==> config.mk <==
export PLATFORM = asap7
export DESIGN_NAME = regfile_port_arbiter_flat
export DESIGN_NICKNAME = d
export VERILOG_FILES = /design/src/rtl/scmips_pkg.sv /design/src/rtl/regfile_port_arbiter_if.sv /design/src/rtl/regfile_port_arbiter_rr_arbiter2.sv /design/src/rtl/regfile_port_arbiter.sv /design/src/flat_wrapper.sv
export SDC_FILE = /design/constraint.sdc
export NUM_CORES = 1
export LEC_CHECK = 0
export BUFFER_PORTS_ARGS = -buffer_cell BUFx2_ASAP7_75t_R
export CAP_MARGIN = 5
export CORE_UTILIZATION = 43
export CORNER = WC
export DETAILED_ROUTE_END_ITERATION = 6
export PLACE_DENSITY = 0.87
export SKIP_CTS_REPAIR_TIMING = 1
export SLEW_MARGIN = 20
export SYNTH_ARGS = -nofsm -noshare
export SYNTH_HDL_FRONTEND = slang
export SYNTH_SLANG_ARGS = --single-unit
==> constraint.sdc <==
# times in ps, capacitances in fF
create_clock -name clk -period 380 [get_ports clk]
set_input_delay 19 -clock clk [delete_from_list [all_inputs] [get_ports clk]]
set_output_delay 19 -clock clk [all_outputs]
set_load 5 [all_outputs]
==> src/rtl/scmips_pkg.sv <==
// ============================================================================
// Module   : scmips_pkg
// Brief    : Shared types and constants for the register-file port arbiter.
// Revision : 1.0 - initial release
// ============================================================================
`default_nettype none

package scmips_pkg;

  localparam int RF_ADDR_W = 3;
  localparam int RF_DATA_W = 8;

  localparam logic RF_READ  = 1'b0;
  localparam logic RF_WRITE = 1'b1;

  typedef enum logic [0:0] {
    INIT = 1'b0,
    ARB  = 1'b1
  } rfa_state_t;

endpackage

`default_nettype wire

==> src/rtl/regfile_port_arbiter_if.sv <==
// ============================================================================
// Module   : regfile_port_arbiter_if
// Brief    : Core, debug and register-file signal bundle for the arbiter.
// Revision : 1.0 - initial release
// ============================================================================
`default_nettype none

interface regfile_port_arbiter_if #(
  parameter int ADDR_W = scmips_pkg::RF_ADDR_W,
  parameter int DATA_W = scmips_pkg::RF_DATA_W
) ();

  logic              c_req;
  logic              c_we;
  logic [ADDR_W-1:0] c_raddr1;
  logic [ADDR_W-1:0] c_raddr2;
  logic [ADDR_W-1:0] c_waddr;
  logic [DATA_W-1:0] c_wdata;
  logic              c_gnt;
  logic [DATA_W-1:0] c_rdata1;
  logic [DATA_W-1:0] c_rdata2;
  logic              c_rvalid;

  logic              d_req;
  logic              d_we;
  logic [ADDR_W-1:0] d_addr;
  logic [DATA_W-1:0] d_wdata;
  logic              d_gnt;
  logic [DATA_W-1:0] d_rdata;
  logic              d_rvalid;

  logic [ADDR_W-1:0] rf_read_1;
  logic [ADDR_W-1:0] rf_read_2;
  logic [ADDR_W-1:0] rf_write;
  logic              rf_read_write;
  logic [DATA_W-1:0] rf_in_data;
  logic [DATA_W-1:0] rf_out_1;
  logic [DATA_W-1:0] rf_out_2;

  logic              init_done;

  modport slave (
    input  c_req, c_we, c_raddr1, c_raddr2, c_waddr, c_wdata,
    output c_gnt, c_rdata1, c_rdata2, c_rvalid,
    input  d_req, d_we, d_addr, d_wdata,
    output d_gnt, d_rdata, d_rvalid,
    output rf_read_1, rf_read_2, rf_write, rf_read_write, rf_in_data,
    input  rf_out_1, rf_out_2,
    output init_done
  );

  modport master (
    output c_req, c_we, c_raddr1, c_raddr2, c_waddr, c_wdata,
    input  c_gnt, c_rdata1, c_rdata2, c_rvalid,
    output d_req, d_we, d_addr, d_wdata,
    input  d_gnt, d_rdata, d_rvalid,
    input  rf_read_1, rf_read_2, rf_write, rf_read_write, rf_in_data,
    output rf_out_1, rf_out_2,
    input  init_done
  );

endinterface

`default_nettype wire

==> src/rtl/regfile_port_arbiter_rr_arbiter2.sv <==
// ============================================================================
// Module   : rr_arbiter2
// Brief    : Two-way round-robin grant; last_q remembers the most recent winner.
// Revision : 1.0 - initial release
// ============================================================================
`default_nettype none

module rr_arbiter2 (
  input  logic       clk,
  input  logic       rst_n,
  input  logic       en_i,
  input  logic [1:0] req_i,
  output logic [1:0] gnt_o
);

  logic       last_q;
  logic       last_d;
  logic [1:0] gnt;

  // On a tie the side that did not win last time is served.
  always_comb begin
    gnt = 2'b00;
    if (en_i) begin
      case (req_i)
        2'b01:   gnt = 2'b01;
        2'b10:   gnt = 2'b10;
        2'b11:   gnt = last_q ? 2'b01 : 2'b10;
        default: gnt = 2'b00;
      endcase
    end
    last_d = last_q;
    if (gnt[0]) begin
      last_d = 1'b0;
    end else if (gnt[1]) begin
      last_d = 1'b1;
    end
  end

  always_ff @(posedge clk or negedge rst_n) begin
    if (!rst_n) begin
      last_q <= 1'b1;
    end else begin
      last_q <= last_d;
    end
  end

  assign gnt_o = gnt;

endmodule

`default_nettype wire

==> src/rtl/regfile_port_arbiter.sv <==
// ============================================================================
// Module   : regfile_port_arbiter
// Brief    : Clears the register file after reset, then shares its single
//            port between core and debug requesters with registered read data.
// Revision : 1.0 - initial release
// ============================================================================
`default_nettype none

module regfile_port_arbiter
  import scmips_pkg::*;
#(
  parameter int NUM_REGS = 8,
  parameter int ADDR_W   = RF_ADDR_W,
  parameter int DATA_W   = RF_DATA_W
) (
  input  logic                   clk,
  input  logic                   rst_n,
  regfile_port_arbiter_if.slave  bus
);

  localparam logic [ADDR_W:0] INIT_LAST = (ADDR_W+1)'(NUM_REGS - 1);

  rfa_state_t        state_q, state_d;
  logic [ADDR_W:0]   init_cnt_q, init_cnt_d;
  logic              init_done_q, init_done_d;
  logic [DATA_W-1:0] c_rdata1_q, c_rdata2_q, d_rdata_q;
  logic              c_rvalid_q, d_rvalid_q;

  logic              arb_en;
  logic              gnt_core;
  logic              gnt_dbg;
  logic              rf_rw;
  logic [ADDR_W-1:0] rf_r1, rf_r2, rf_w;
  logic [DATA_W-1:0] rf_wd;

  assign arb_en = rst_n && (state_q == ARB);

  rr_arbiter2 u_rr (
    .clk   (clk),
    .rst_n (rst_n),
    .en_i  (arb_en),
    .req_i ({bus.d_req, bus.c_req}),
    .gnt_o ({gnt_dbg, gnt_core})
  );

  always_comb begin
    state_d     = state_q;
    init_cnt_d  = init_cnt_q;
    init_done_d = init_done_q;
    rf_rw       = RF_READ;
    rf_r1       = '0;
    rf_r2       = '0;
    rf_w        = '0;
    rf_wd       = '0;
    case (state_q)
      INIT: begin
        rf_rw      = RF_WRITE;
        rf_w       = init_cnt_q[ADDR_W-1:0];
        init_cnt_d = init_cnt_q + 1'b1;
        if (init_cnt_q == INIT_LAST) begin
          state_d     = ARB;
          init_done_d = 1'b1;
        end
      end
      ARB: begin
        if (gnt_core) begin
          if (bus.c_we) begin
            rf_rw = RF_WRITE;
            rf_w  = bus.c_waddr;
            rf_wd = bus.c_wdata;
          end else begin
            rf_r1 = bus.c_raddr1;
            rf_r2 = bus.c_raddr2;
          end
        end else if (gnt_dbg) begin
          if (bus.d_we) begin
            rf_rw = RF_WRITE;
            rf_w  = bus.d_addr;
            rf_wd = bus.d_wdata;
          end else begin
            rf_r1 = bus.d_addr;
          end
        end
      end
      default: state_d = INIT;
    endcase
    // The clear sequence must not write while reset is still held.
    if (!rst_n) begin
      rf_rw = RF_READ;
    end
  end

  always_ff @(posedge clk or negedge rst_n) begin
    if (!rst_n) begin
      state_q     <= INIT;
      init_cnt_q  <= '0;
      init_done_q <= 1'b0;
      c_rdata1_q  <= '0;
      c_rdata2_q  <= '0;
      d_rdata_q   <= '0;
      c_rvalid_q  <= 1'b0;
      d_rvalid_q  <= 1'b0;
    end else begin
      state_q     <= state_d;
      init_cnt_q  <= init_cnt_d;
      init_done_q <= init_done_d;
      c_rvalid_q  <= gnt_core && !bus.c_we;
      d_rvalid_q  <= gnt_dbg && !bus.d_we;
      if (gnt_core && !bus.c_we) begin
        c_rdata1_q <= bus.rf_out_1;
        c_rdata2_q <= bus.rf_out_2;
      end
      if (gnt_dbg && !bus.d_we) begin
        d_rdata_q <= bus.rf_out_1;
      end
    end
  end

  assign bus.c_gnt         = gnt_core;
  assign bus.d_gnt         = gnt_dbg;
  assign bus.c_rdata1      = c_rdata1_q;
  assign bus.c_rdata2      = c_rdata2_q;
  assign bus.c_rvalid      = c_rvalid_q;
  assign bus.d_rdata       = d_rdata_q;
  assign bus.d_rvalid      = d_rvalid_q;
  assign bus.rf_read_1     = rf_r1;
  assign bus.rf_read_2     = rf_r2;
  assign bus.rf_write      = rf_w;
  assign bus.rf_read_write = rf_rw;
  assign bus.rf_in_data    = rf_wd;
  assign bus.init_done     = init_done_q;

endmodule

`default_nettype wire

==> src/flat_wrapper.sv <==
// flat-port wrapper written by rule: the top's interface ports become plain ports
module regfile_port_arbiter_flat import scmips_pkg::*;
#(
  parameter int NUM_REGS = 8,
  parameter int ADDR_W   = RF_ADDR_W,
  parameter int DATA_W   = RF_DATA_W
)
  (clk, rst_n, bus_c_req, bus_c_we, bus_c_raddr1, bus_c_raddr2, bus_c_waddr, bus_c_wdata, bus_c_gnt, bus_c_rdata1, bus_c_rdata2, bus_c_rvalid, bus_d_req, bus_d_we, bus_d_addr, bus_d_wdata, bus_d_gnt, bus_d_rdata, bus_d_rvalid, bus_rf_read_1, bus_rf_read_2, bus_rf_write, bus_rf_read_write, bus_rf_in_data, bus_rf_out_1, bus_rf_out_2, bus_init_done);
  regfile_port_arbiter_if #(.ADDR_W(ADDR_W), .DATA_W(DATA_W)) bus_i ();
  input  logic clk;
  input  logic rst_n;
  input wire logic [$bits(bus_i.c_req)-1:0] bus_c_req;
  input wire logic [$bits(bus_i.c_we)-1:0] bus_c_we;
  input wire logic [$bits(bus_i.c_raddr1)-1:0] bus_c_raddr1;
  input wire logic [$bits(bus_i.c_raddr2)-1:0] bus_c_raddr2;
  input wire logic [$bits(bus_i.c_waddr)-1:0] bus_c_waddr;
  input wire logic [$bits(bus_i.c_wdata)-1:0] bus_c_wdata;
  output wire logic [$bits(bus_i.c_gnt)-1:0] bus_c_gnt;
  output wire logic [$bits(bus_i.c_rdata1)-1:0] bus_c_rdata1;
  output wire logic [$bits(bus_i.c_rdata2)-1:0] bus_c_rdata2;
  output wire logic [$bits(bus_i.c_rvalid)-1:0] bus_c_rvalid;
  input wire logic [$bits(bus_i.d_req)-1:0] bus_d_req;
  input wire logic [$bits(bus_i.d_we)-1:0] bus_d_we;
  input wire logic [$bits(bus_i.d_addr)-1:0] bus_d_addr;
  input wire logic [$bits(bus_i.d_wdata)-1:0] bus_d_wdata;
  output wire logic [$bits(bus_i.d_gnt)-1:0] bus_d_gnt;
  output wire logic [$bits(bus_i.d_rdata)-1:0] bus_d_rdata;
  output wire logic [$bits(bus_i.d_rvalid)-1:0] bus_d_rvalid;
  output wire logic [$bits(bus_i.rf_read_1)-1:0] bus_rf_read_1;
  output wire logic [$bits(bus_i.rf_read_2)-1:0] bus_rf_read_2;
  output wire logic [$bits(bus_i.rf_write)-1:0] bus_rf_write;
  output wire logic [$bits(bus_i.rf_read_write)-1:0] bus_rf_read_write;
  output wire logic [$bits(bus_i.rf_in_data)-1:0] bus_rf_in_data;
  input wire logic [$bits(bus_i.rf_out_1)-1:0] bus_rf_out_1;
  input wire logic [$bits(bus_i.rf_out_2)-1:0] bus_rf_out_2;
  output wire logic [$bits(bus_i.init_done)-1:0] bus_init_done;
  assign bus_i.c_req = bus_c_req;
  assign bus_i.c_we = bus_c_we;
  assign bus_i.c_raddr1 = bus_c_raddr1;
  assign bus_i.c_raddr2 = bus_c_raddr2;
  assign bus_i.c_waddr = bus_c_waddr;
  assign bus_i.c_wdata = bus_c_wdata;
  assign bus_c_gnt = bus_i.c_gnt;
  assign bus_c_rdata1 = bus_i.c_rdata1;
  assign bus_c_rdata2 = bus_i.c_rdata2;
  assign bus_c_rvalid = bus_i.c_rvalid;
  assign bus_i.d_req = bus_d_req;
  assign bus_i.d_we = bus_d_we;
  assign bus_i.d_addr = bus_d_addr;
  assign bus_i.d_wdata = bus_d_wdata;
  assign bus_d_gnt = bus_i.d_gnt;
  assign bus_d_rdata = bus_i.d_rdata;
  assign bus_d_rvalid = bus_i.d_rvalid;
  assign bus_rf_read_1 = bus_i.rf_read_1;
  assign bus_rf_read_2 = bus_i.rf_read_2;
  assign bus_rf_write = bus_i.rf_write;
  assign bus_rf_read_write = bus_i.rf_read_write;
  assign bus_rf_in_data = bus_i.rf_in_data;
  assign bus_i.rf_out_1 = bus_rf_out_1;
  assign bus_i.rf_out_2 = bus_rf_out_2;
  assign bus_init_done = bus_i.init_done;
  regfile_port_arbiter #(.NUM_REGS(NUM_REGS), .ADDR_W(ADDR_W), .DATA_W(DATA_W)) u_core (.clk(clk), .rst_n(rst_n), .bus(bus_i));
endmodule
Word-level counts from Yosys, hierarchy flattened --
Index checks and enable logic that the tools add are counted. W data, S select, Z words.
Operators by class: muxes and demuxes 31, reduce and logical (&&, ||, !) cells 7, div/mod/pow operators 0, shift operators 0, order comparisons 0, add/subtract/negate cells 1, multiply operators 0, equality and inequality tests 4, bitwise gates (word level) 1
Operators with widths (number):
- $mux W8 | 5
- $mux W3 | 12
- $mux W1 | 9
- $pmux W2 S3 | 1
- $pmux W3 S2 | 1
- $add A4 B1 Y4 const B | 1
- $eq A2 B2 Y1 const B | 2
- $eq A4 B3 Y1 const B | 1
- $mux W2 | 2
- $logic_and A1 B1 Y1 | 3
- $eq A2 B1 Y1 const B | 1
- $logic_not A1 Y1 | 2
- $pmux W1 S2 | 1
- $reduce_and A2 Y1 | 1
- $reduce_bool A2 Y1 | 1
- $not A1 Y1 | 1
Word-level totals: memories kept 0, bits in latches 0, RAM bits 0, memory bits (read-only) 0, register bits after elaboration 33

Logic depth before layout (Yosys ltp) --
Gate-level depths: netlist of run 1.
depth in word-level cells 7, mapped depth 7

Hierarchy --
Synthesis of run 1 repeated with hierarchy kept, for this count alone.
Unflattened totals: cells, all modules 204, area, all modules 26.944 um2
Modules (own cells, without submodules):
- regfile_port_arbiter | area each 25.734 um2, seq. area each 12.131 um2, cells an instance 194, times used 1
- rr_arbiter2 | area each 1.210 um2, seq. area each 0.379 um2, cells an instance 10, times used 1

Worst setup path before layout of run 1 --
OpenSTA, ideal clock, no wires.
path type reg-to-reg, start reg u_core.u_rr.last_q, end reg u_core.c_rdata1_q[0] (netlist: u_core.bus.c_rdata1[0]), setup slack 9.1 ps, clock period less this slack 370.9 ps, data arrival time 336.3 ps, stages on the path, launching flop included 7, data required time 345.4 ps, path buffers 2, cells stage by stage DFFASRHQNx1 > AND2x4 > OR5x1 > BUFx6f > INVx4 > BUFx12f > OA21x2
On the way: cells in the longest elaborated chain, start to end 4
Ends and longest elaborated chain:
- start: declaration | RTL line regfile_port_arbiter_rr_arbiter2.sv:16 | logic last_q;
- start signal: assignment | RTL line regfile_port_arbiter_rr_arbiter2.sv:43 | last_q <= last_d;
- $mux W2 | RTL line regfile_port_arbiter_rr_arbiter2.sv:27 | 2'b11: gnt = last_q ? 2'b01 : 2'b10;
- $pmux W2 S3 | RTL line regfile_port_arbiter_rr_arbiter2.sv:24 | case (req_i)
- $mux W2 | RTL line regfile_port_arbiter_rr_arbiter2.sv:23 | if (en_i) begin
- $logic_and A1 B1 Y1 | RTL line regfile_port_arbiter.sv:109 | if (gnt_core && !bus.c_we) begin
- end signal: assignment | RTL line regfile_port_arbiter.sv:110 | c_rdata1_q <= bus.rf_out_1;
- end: declaration | RTL line regfile_port_arbiter.sv:26 | logic [DATA_W-1:0] c_rdata1_q, c_rdata2_q, d_rdata_q;
No other way between the ends. A chain may end at the register's enable or synchronous reset.

Worst setup path after layout of run 1 --
start reg u_core.u_rr.last_q, end out bus_rf_in_data[1]
On the way: cells in the longest elaborated chain, start to end 6
Ends and longest elaborated chain:
- $mux W2 (*) | RTL line regfile_port_arbiter_rr_arbiter2.sv:27
- $pmux W2 S3 (*) | RTL line regfile_port_arbiter_rr_arbiter2.sv:24
- $mux W2 (*) | RTL line regfile_port_arbiter_rr_arbiter2.sv:23
- $mux W8 | RTL line regfile_port_arbiter.sv:75 | end else if (gnt_dbg) begin
- $mux W8 (*) | RTL line regfile_port_arbiter.sv:66 | if (gnt_core) begin
- $mux W8 (*) | RTL line regfile_port_arbiter.sv:55 | case (state_q)
- end: declaration | RTL line flat_wrapper.sv:33 | output wire logic [$bits(bus_i.rf_in_data)-1:0] bus_rf_in_data;
Every way passes the cells marked *; elsewhere a longest branch is shown, timed or not.

==> flow_metrics.env, run 1 <==
export IMPL_outcome="finished, violations left"
export IMPL_violations="negative setup slack"
export IMPL_min_from="bus_d_req"
export IMPL_period_share=1.16
export IMPL_insertion_delay_ps=75
export IMPL_fin_nets=384
export IMPL_critical_path_required_ps=361
export IMPL_ys_types=25
export IMPL_crit_fanout=7
export IMPL_root_buffer="BUFx2"
export IMPL_crit_type="register to primary output"
export IMPL_gp_congestion=0.529
export IMPL_synth_top_area_frac=0.480
export IMPL_vdd_drop_max_uv=1580
export IMPL_cts_tree="built"
export IMPL_setup_worst_path_start="u_core.u_rr.last_q$_DFFE_PN1P_"
export IMPL_ys_seq_elements=33
export IMPL_grt_pass1_vias=2131
export IMPL_clk_pin_slew_ps=48
export IMPL_avgSynthCellArea_um2=0.139
export IMPL_final_min_clock_period_ps=442
export IMPL_routed_wl_um=690
export IMPL_p_total_uw=250
export IMPL_cts_sinks=33
export IMPL_layout_drive_gt1_share=0.591
export IMPL_fin_area_um2=37.9
export IMPL_htree_levels=2
export IMPL_grt_pass1_wl_um=972
export IMPL_wl_per_cell_um=1.76
export IMPL_clock_skew_ps=6.57
export IMPL_crit_top_cell="BUFx3"
export IMPL_dieArea_um2=95.8
export IMPL_fmax_mhz=2260
export IMPL_arrival_ps=423
export IMPL_grt_max_degree=27
export IMPL_critPathLaunchType="register"
export IMPL_relSlewSlack=0.471
export IMPL_clk_path_buf_depth=2
export IMPL_io_buffers=96
export IMPL_yosysTopAreaCell="DFFASRHQNx1"
export IMPL_firstDrtPassIters=3
export IMPL_p_per_area_nw_per_um2=6590
export IMPL_drc=0
export IMPL_fp_dieW_um=9.79
export IMPL_yosys_top_cells_area="DFFASRHQNx1 48%, OA21x2 10%, INVx1 6.2%, OR2x2 6.0%, AO32x1 5.4%"
export IMPL_tns_ps=-1640
export IMPL_rsz0062_at_grt="true"
export IMPL_hp_class="input port to register"
export IMPL_r2r_start="u_core.u_rr.last_q$_DFFE_PN1P_"
export IMPL_drt_iter0_drc=57
export IMPL_io_pins=97
export IMPL_fillers=300
export IMPL_setup_viol=36
export IMPL_multi_input_area_um2=9.74
export IMPL_synthCells=187
export IMPL_hold_viol_final=0
export IMPL_hpwl_um=507
export IMPL_track_usage=0.0797
export IMPL_vias_per_cell=5.96
export IMPL_vias=2331
export IMPL_die_h_um=9.79
export IMPL_crit_chain="BUFx3 -> NAND2x2 -> AND4x2 -> BUFx6f -> AO32x1 -> BUFx3"
export IMPL_core_um2=58.4
export IMPL_netlist_area_um2=26.1
export IMPL_slowest_delay_ps=109
export IMPL_ff_latch_area_um2=12.5
export IMPL_ant_nets=0
export IMPL_maxCapViolCount=0
export IMPL_setup_slack_ps=-62.1
export IMPL_tightest_slew_ps=169
export IMPL_p_leak_uw=0.433
export IMPL_yosysSeqAreaShare=0.480
export IMPL_initial_core_util=0.447
export IMPL_slew_violations=0
export IMPL_fp_row_count=28
export IMPL_synth_warnings=1
export IMPL_syn2layout_area_growth_pct=45.4
export IMPL_placed_area_um2=34.7
export IMPL_grt_ovfl_total=0
export IMPL_cts_buffers=5
export IMPL_antenna_cells=0
export IMPL_post_route_util=0.649
export IMPL_place_worst_setup_slack_ps=-1.83
export IMPL_end_kind="primary output"
export IMPL_critPathSlowestCell="DFFASRHQNx1"
-- per-layer routing --
layer  up-vias  routed length [um]  global-route usage
M2        1183                 209               0.166
M7           -                   0                   0
M6           0                   0                   0
M4          68                  85              0.0314
M1         864                   -                   -
M5           0                  58              0.0476
M3         216                 336               0.149
-- worst max-delay path, delay by kind of cell, from the launching register on --
family	cells	cell delay, ps
and+or+nand+nor	2	84
AOI/OAI and AO/OA	1	39
DFF	1	109
buffers and inverters	3	115
-- power by group --
part	internal, uW	switching, uW
registers	89.5	4.46
clock network	20.3	26.8
logic	46.0	62.3
total	156	93.5
-- per-stage QoR --
step	instances	hold WS, ps
floorplan	219	-23.8
global placement	360	56.5
detailed placement	360	57.3
CTS	368	-34.7
global route	391	11.9
finish	391	17.5
-- flip-flops by register name, indices dropped and copies added (netlist names) --
register / count
u_core.bus.c_rdata2: 8
u_core.bus.d_rdata: 8
u_core.init_cnt_q: 4
u_core.bus.c_rdata1: 8
u_core.bus.c_rvalid: 1
u_core.u_rr.last_q: 1
u_core.bus.init_done: 1
u_core.state_q: 1
u_core.bus.d_rvalid: 1
-- final cells by class --
| type | count | area share |
|---|---|---|
| sequential | 33 | 0.330 |
| timing repair buffer | 129 | 0.267 |
| multi-input combinational | 93 | 0.257 |
| inverter | 39 | 0.0469 |
| tap | 56 | 0.0431 |
| tie | 33 | 0.0381 |
| clock buffer | 7 | 0.0162 |
| clock inverter | 1 | 0.00192 |
-- cells by family (layout without fill, tap and decap cells) --
family,Yosys count,after routing,synth area share
buffers and inverters,61,176,0.155
XOR/XNOR,3,3,0.0185
AND/OR/NAND/NOR,45,46,0.158
other,1,33,0.00168
AO/OA/AOI/OAI,44,44,0.187
flip-flops,33,33,0.480
-- cells in the mapped netlist, drive strengths merged --
| master | count |
|---|---|
| BUF | 22 |
| AND2 | 3 |
| OR2 | 18 |
| AO222 | 3 |
| NAND2 | 2 |
| OA21 | 26 |
| INV | 39 |
| TIEHI | 1 |
| DFFASRHQN | 33 |
| OR3 | 14 |
| AND3 | 4 |
| AND4 | 2 |
| NOR2 | 1 |
| AO21 | 2 |
| OAI21 | 1 |
| XNOR2 | 3 |
| OR5 | 1 |
| AO32 | 12 |
-- path summary, 6_finish.rpt --
check | endpoint | slack, ps | depth (start not counted)
max in group asynchronous | u_core.u_rr.last_q$_DFFE_PN1P_ | 306 | 4
worst min register to register | u_core.bus.init_done$_DFFE_PN0P_ | 81 | 1
worst min-delay path | u_core.u_rr.last_q$_DFFE_PN1P_ | 18 | 3
worst max-delay path | bus_rf_in_data[1] | -62 | 6
worst max register to register | u_core.bus.c_rdata1[4]$_DFFE_PN0P_ | -39 | 7
min in group asynchronous | u_core.bus.c_rdata2[3]$_DFFE_PN0P_ | 19 | 3
-- cells in the final DEF, fill, tap and decap left out, drive strengths merged --
| cell | Yosys | layout |
|---|---|---|
| AND2 | 3 | 3 |
| AND3 | 4 | 4 |
| AND4 | 2 | 3 |
| AO21 | 2 | 2 |
| AO222 | 3 | 3 |
| AO32 | 12 | 12 |
| BUF | 22 | 136 |
| DFFASRHQN | 33 | 33 |
| INV | 39 | 40 |
| NAND2 | 2 | 2 |
| NOR2 | 1 | 1 |
| OA21 | 26 | 26 |
| OAI21 | 1 | 1 |
| OR2 | 18 | 18 |
| OR3 | 14 | 14 |
| OR5 | 1 | 1 |
| TIEHI | 1 | 33 |
| XNOR2 | 3 | 3 |
No activity file was read; power rests on OpenSTA's default activity.
==> run 2: changes to the inputs <==
==> constraint.sdc (replaced) <==
# times in ps, capacitances in fF
create_clock -name clk -period 380 [get_ports clk]
set_input_delay 57 -clock clk [delete_from_list [all_inputs] [get_ports clk]]
set_output_delay 57 -clock clk [all_outputs]
set_load 5 [all_outputs]
==> run 2 against run 1 <==
Non-clock buffer count decreased by 19. Worst hold slack better by 3.6 ps. Design area down 3.6%. Routed wire length is 13% lower. Highest routed layer unchanged. Register-to-register slack improved by 26 ps. The run still ends with negative setup slack unresolved.
==> flow_metrics.env, run 2 (synthesized netlist as in run 1, its figures left out) <==
export IMPL_dieArea_um2=95.8
export IMPL_fin_nets=364
export IMPL_antenna_cells=0
export IMPL_io_pins=97
export IMPL_syn2layout_area_growth_pct=40.2
export IMPL_fmax_mhz=2170
export IMPL_placed_area_um2=34.7
export IMPL_clock_skew_ps=7.51
export IMPL_end_kind="primary output"
export IMPL_reg2reg_depth=5
export IMPL_hold_viol_final=0
export IMPL_ant_nets=0
export IMPL_cts_tree="built"
export IMPL_fp_row_count=28
export IMPL_arrival_ps=404
export IMPL_cts_sinks=33
export IMPL_tightest_slew_ps=205
export IMPL_final_min_clock_period_ps=461
export IMPL_routed_wl_um=603
export IMPL_fin_area_um2=36.6
export IMPL_period_share=1.21
export IMPL_hp_class="input port to async pin"
export IMPL_p_per_area_nw_per_um2=6940
export IMPL_cts_buffers=5
export IMPL_outcome="finished, violations left"
export IMPL_crit_chain="INVx4 -> AND4x2 -> BUFx6f -> AO32x1 -> BUFx3"
export IMPL_violations="negative setup slack"
export IMPL_rsz0062_at_grt="true"
export IMPL_r2r_start="u_core.state_q$_DFF_PN0_"
export IMPL_setup_viol=36
export IMPL_vias_per_cell=5.85
export IMPL_vdd_drop_max_uv=1580
export IMPL_critPathSlowestCell="DFFASRHQNx1"
export IMPL_instances_no_fill=371
export IMPL_initial_core_util=0.447
export IMPL_fp_dieW_um=9.79
export IMPL_r2r_slack_ps=-13
export IMPL_dp_cells=358
export IMPL_drt_iter0_drc=37
export IMPL_wl_per_cell_um=1.63
export IMPL_grt_ovfl_total=0
export IMPL_crit_type="register to primary output"
export IMPL_grt_pass1_vias=2206
export IMPL_hpwl_um=481
export IMPL_relSlewSlack=0.359
export IMPL_crit_fanout=15
export IMPL_vias=2169
export IMPL_io_buffers=96
export IMPL_whs_ps=21.1
export IMPL_setup_slack_ps=-81.1
export IMPL_firstDrtPassIters=4
export IMPL_slowest_delay_ps=131
export IMPL_layout_drive_gt1_share=0.562
export IMPL_root_buffer="BUFx2"
export IMPL_core_um2=58.4
export IMPL_grt_max_degree=33
export IMPL_grt_pass1_wl_um=961
export IMPL_slew_violations=0
export IMPL_critPathLaunchType="register"
export IMPL_die_h_um=9.79
export IMPL_final_cell_mix="91 x BUFx2, 36 x INVx1, 33 x DFFASRHQNx1, 33 x TIEHIx1, 26 x OA21x2"
export IMPL_p_leak_uw=0.419
export IMPL_final_common_cell="BUFx2"
export IMPL_place_worst_setup_slack_ps=1.67
export IMPL_drc=0
export IMPL_htree_levels=2
export IMPL_maxCapViolCount=0
export IMPL_clk_path_buf_depth=2
export IMPL_insertion_delay_ps=76
export IMPL_critical_path_required_ps=323
export IMPL_gp_congestion=0.549
export IMPL_clk_pin_slew_ps=47
export IMPL_worstReg2RegEnd="u_core.bus.c_rdata2[0]$_DFFE_PN0P_"
export IMPL_track_usage=0.0771
==> run 2: changes by cell type in the layout (fill, tap and decap cells not counted), moves of 2 or more <==
| cell | change |
|---|---|
| AND4x2 | -2 |
| BUFx10 | +2 |
| BUFx2 | -19 |
| BUFx3 | -2 |
| INVx3 | -2 |
==> run 2: through the flow <==
stage	setup TNS [ps]	total power, uW	util
finish	-1640	254	0.626
global route	-1996	262	0.626
CTS	-1705	252	0.609
detailed placement	0	197	0.595
global placement	0	196	0.595
floorplan	-47.6	168	-
==> run 2: worst max-delay path by stage <==
stage | slack, ps | start | end | cells past startpoint
6_report | -81 | u_core.state_q$_DFF_PN0_ | bus_rf_in_data[6] | 5
5_1_grt | -95 | u_core.state_q$_DFF_PN0_ | bus_rf_in_data[6] | 5
2_1_floorplan | -6 | u_core.state_q$_DFF_PN0_ | bus_rf_in_data[0] | 6
3_5_place_dp | 2 | u_core.u_rr.last_q$_DFFE_PN1P_ | bus_rf_write[0] | 5
4_1_cts | -91 | u_core.u_rr.last_q$_DFFE_PN1P_ | bus_rf_write[0] | 5
3_3_place_gp | 6 | u_core.u_rr.last_q$_DFFE_PN1P_ | bus_rf_write[0] | 5
==> run 2: routing by layer <==
layer  global-route usage  wire (um)
M5                 0.0328         39
M7                      0          0
M2                  0.151        205
M4                 0.0473         85
M6                      0          0
M3                  0.149        273
==> run 2: final cells by class <==
class                   instances  area, um2
fillers                       320       21.8
flip-flops and latches         33       12.5
multi-input cells              92       9.49
repair buffers                110       8.82
inverters                      39       1.81
well taps                      56       1.63
tie cells                      33       1.44
clock buffers                   8      0.846
==> run 2: power breakdown <==
part / leakage, uW / total, uW / internal (uW) / switching (uW)
Combinational: 0.320 / 104 / 43.2 / 60.0
Sequential: 0.0845 / 94.0 / 89.5 / 4.43
Clock: 0.0141 / 56.0 / 29.7 / 26.3
Total: 0.419 / 254 / 162 / 90.8
==> run 2: worst max-delay path, delay by kind of cell, from the launching register on <==
family	cells	cell delay [ps]
AO/OA/AOI/OAI	1	39
AND/OR/NAND/NOR	1	57
flip-flops	1	131
buffers and inverters	3	100
==> run 3: changes to the inputs <==
- ABC_AREA: unset -> 1
- CORE_UTILIZATION: 43 -> 45
- PLACE_DENSITY: 0.87 -> 0.89
==> run 3 against run 2 <==
The flow still finishes with violations (negative setup slack). Final cell count is 12% higher. Largest cell class is now multi-input combinational cells. Worst hold slack got worse by 19 ps. Worst setup slack improved by 7.9 ps. Sequential share of layout area decreased by 5.0 points. Global-route usage up 0.46 points. Sequential power about the same.
==> flow_metrics.env, run 3 <==
export IMPL_outcome="finished, violations left"
export IMPL_violations="negative setup slack"
export IMPL_clk_path_buf_depth=2
export IMPL_worstReg2RegEnd="u_core.bus.c_rdata2[1]$_DFFE_PN0P_"
export IMPL_syn2layout_area_growth_pct=46.4
export IMPL_hold_viol_final=0
export IMPL_root_buffer="BUFx2"
export IMPL_vias=2329
export IMPL_fp_dieW_um=10.1
export IMPL_clk_pin_slew_ps=48
export IMPL_instances_no_fill=415
export IMPL_ys_types=23
export IMPL_async_flop_share=1.00
export IMPL_end_kind="primary output"
export IMPL_grt_busiest_layer="M2"
export IMPL_gp_congestion=0.546
export IMPL_yosysTopAreaCell="DFFASRHQNx1"
export IMPL_io_buffers=96
export IMPL_rsz0062_at_grt="true"
export IMPL_place_worst_setup_slack_ps=2.75
export IMPL_tns_ps=-1237
export IMPL_wl_per_cell_um=1.60
export IMPL_r2r_slack_ps=-3
export IMPL_ys_flop_type="DFFASRHQNx1"
export IMPL_crit_fanout=12
export IMPL_yosys_top_cells_area="DFFASRHQNx1 43%, NAND3x1 15%, OAI21x1 13%, INVx1 7.3%, NAND2x1 4.5%"
export IMPL_relSlewSlack=0.675
export IMPL_clock_skew_ps=7.55
export IMPL_placed_area_um2=39.7
export IMPL_cts_tree="built"
export IMPL_initial_core_util=0.467
export IMPL_fp_row_count=29
export IMPL_final_min_clock_period_ps=453
export IMPL_routed_wl_um=662
export IMPL_p_leak_uw=0.474
export IMPL_reg2reg_depth=9
export IMPL_drc=0
export IMPL_setup_slack_ps=-73.2
export IMPL_fmax_mhz=2210
export IMPL_arrival_ps=396
export IMPL_firstDrtPassIters=2
export IMPL_layout_drive_gt1_share=0.426
export IMPL_hpwl_um=547
export IMPL_final_common_cell="BUFx2"
export IMPL_synthCells=202
export IMPL_fin_area_um2=42.7
export IMPL_crit_type="register to primary output"
export IMPL_core_um2=62.6
export IMPL_io_pins=97
export IMPL_netlist_area_um2=29.2
export IMPL_critPathLaunchType="register"
export IMPL_r2r_start="u_core.u_rr.last_q$_DFFE_PN1P_"
export IMPL_ant_nets=0
export IMPL_p_per_area_nw_per_um2=5770
export IMPL_cts_sinks=33
export IMPL_hp_class="input port to async pin"
export IMPL_yosysSeqAreaShare=0.428
export IMPL_yosysMostFrequentCell="INVx1"
export IMPL_grtUsagem3=0.155
export IMPL_fin_nets=406
export IMPL_vdd_drop_max_uv=2100
export IMPL_dieArea_um2=101
export IMPL_synth_top_area_frac=0.428
export IMPL_cts_buffers=5
export IMPL_period_share=1.19
export IMPL_antenna_cells=0
export IMPL_grt_max_degree=33
export IMPL_synthTopCellsByCount="49 x INVx1, 33 x DFFASRHQNx1, 33 x OAI21x1"
export IMPL_htree_levels=2
export IMPL_ys_seq_elements=33
export IMPL_tightest_slew_ps=104
export IMPL_final_cell_mix="99 x BUFx2, 47 x INVx1, 33 x OAI21x1, 33 x DFFASRHQNx1, 33 x TIEHIx1"
export IMPL_maxCapViolCount=0
export IMPL_synth_warnings=1
export IMPL_grt_m4_usage=0.0584
export IMPL_dp_cells=390
export IMPL_m2_usage=0.161
export IMPL_track_usage=0.0816
export IMPL_critical_path_required_ps=323
export IMPL_grt_ovfl_total=0
export IMPL_slew_violations=0
export IMPL_grt_pass1_wl_mm=1.05
export IMPL_setup_viol=22
export IMPL_drt_iter0_drc=28
export IMPL_insertion_delay_ps=75
export IMPL_grt_pass1_vias=2273
export IMPL_avgSynthCellArea_um2=0.145
export IMPL_vias_per_cell=5.61
export IMPL_die_h_um=10.1
## run 3: cell types whose count changed in the layout (fill, tap and decap cells not counted), sizes merged, moves of 4 or more
cell / delta
BUF: +15
NAND2: +15
OR3: -14
OA21: -25
OAI21: +32
NAND3: +28
INV: +12
OR2: -18
NOR2: +4
AOI21: +6
AO32: -12
## run 3: metrics by stage
step / utilization / hold slack [ps] / power [uW]
after global placement: 0.634 / 60.9 / 185
after floorplan: - / 14.2 / 155
final: 0.683 / 2.28 / 247
after detailed placement: 0.634 / 60.8 / 187
after CTS: 0.648 / -29.0 / 241
after global routing: 0.683 / 2.34 / 254
## run 3: layer usage
layer | up-vias | wire length [um]
M7 | - | 0
M6 | 0 | 0
M5 | 0 | 22
M4 | 27 | 117
M3 | 196 | 306
M2 | 1206 | 216
M1 | 900 | -
## run 3: kinds of logic after synthesis
family	count (synthesis)	share of synthesized area
compound gates	45	0.180
xor+xnor	3	0.0165
buf+inv	61	0.116
flops	33	0.428
other cells	1	0.00150
simple gates	59	0.257
## run 3: worst max-delay path by stage
| stage | from | to | slack [ps] | cells after the start |
|---|---|---|---|---|
| after floorplan | u_core.state_q$_DFF_PN0_ | bus_rf_read_write | -13 | 6 |
| after global placement | u_core.state_q$_DFF_PN0_ | bus_rf_write[0] | 12 | 7 |
| after detailed placement | u_core.state_q$_DFF_PN0_ | u_core.bus.d_rdata[6]$_DFFE_PN0P_ | 3 | 6 |
| after CTS | u_core.state_q$_DFF_PN0_ | bus_rf_write[0] | -87 | 7 |
| after global routing | u_core.u_rr.last_q$_DFFE_PN1P_ | bus_rf_in_data[4] | -88 | 7 |
| final | u_core.state_q$_DFF_PN0_ | bus_rf_in_data[4] | -73 | 7 |
## run 3: power by group
group / internal, uW / switching [uW]
clock: 29.7 / 26.4
sequential: 83.1 / 10.7
combinational: 35.9 / 60.3
total: 149 / 97.4
## run 3: critical path, cell delays in order (launching register included)
cell	delay, ps
DFFASRHQNx1	107
INVx3	28
NAND2x2	27
NOR3x1	31
BUFx6f	41
NAND2x1	26
OAI21x1	18
BUFx3	40
## run 3: layout make-up
type / instances / area (um2)
clock buffers: 8 / 0.846
repair buffers: 125 / 10.1
tie cells: 33 / 1.44
well taps: 58 / 1.69
flip-flops and latches: 33 / 12.5
multi-input cells: 107 / 13.8
inverters: 51 / 2.33
fillers: 307 / 19.8
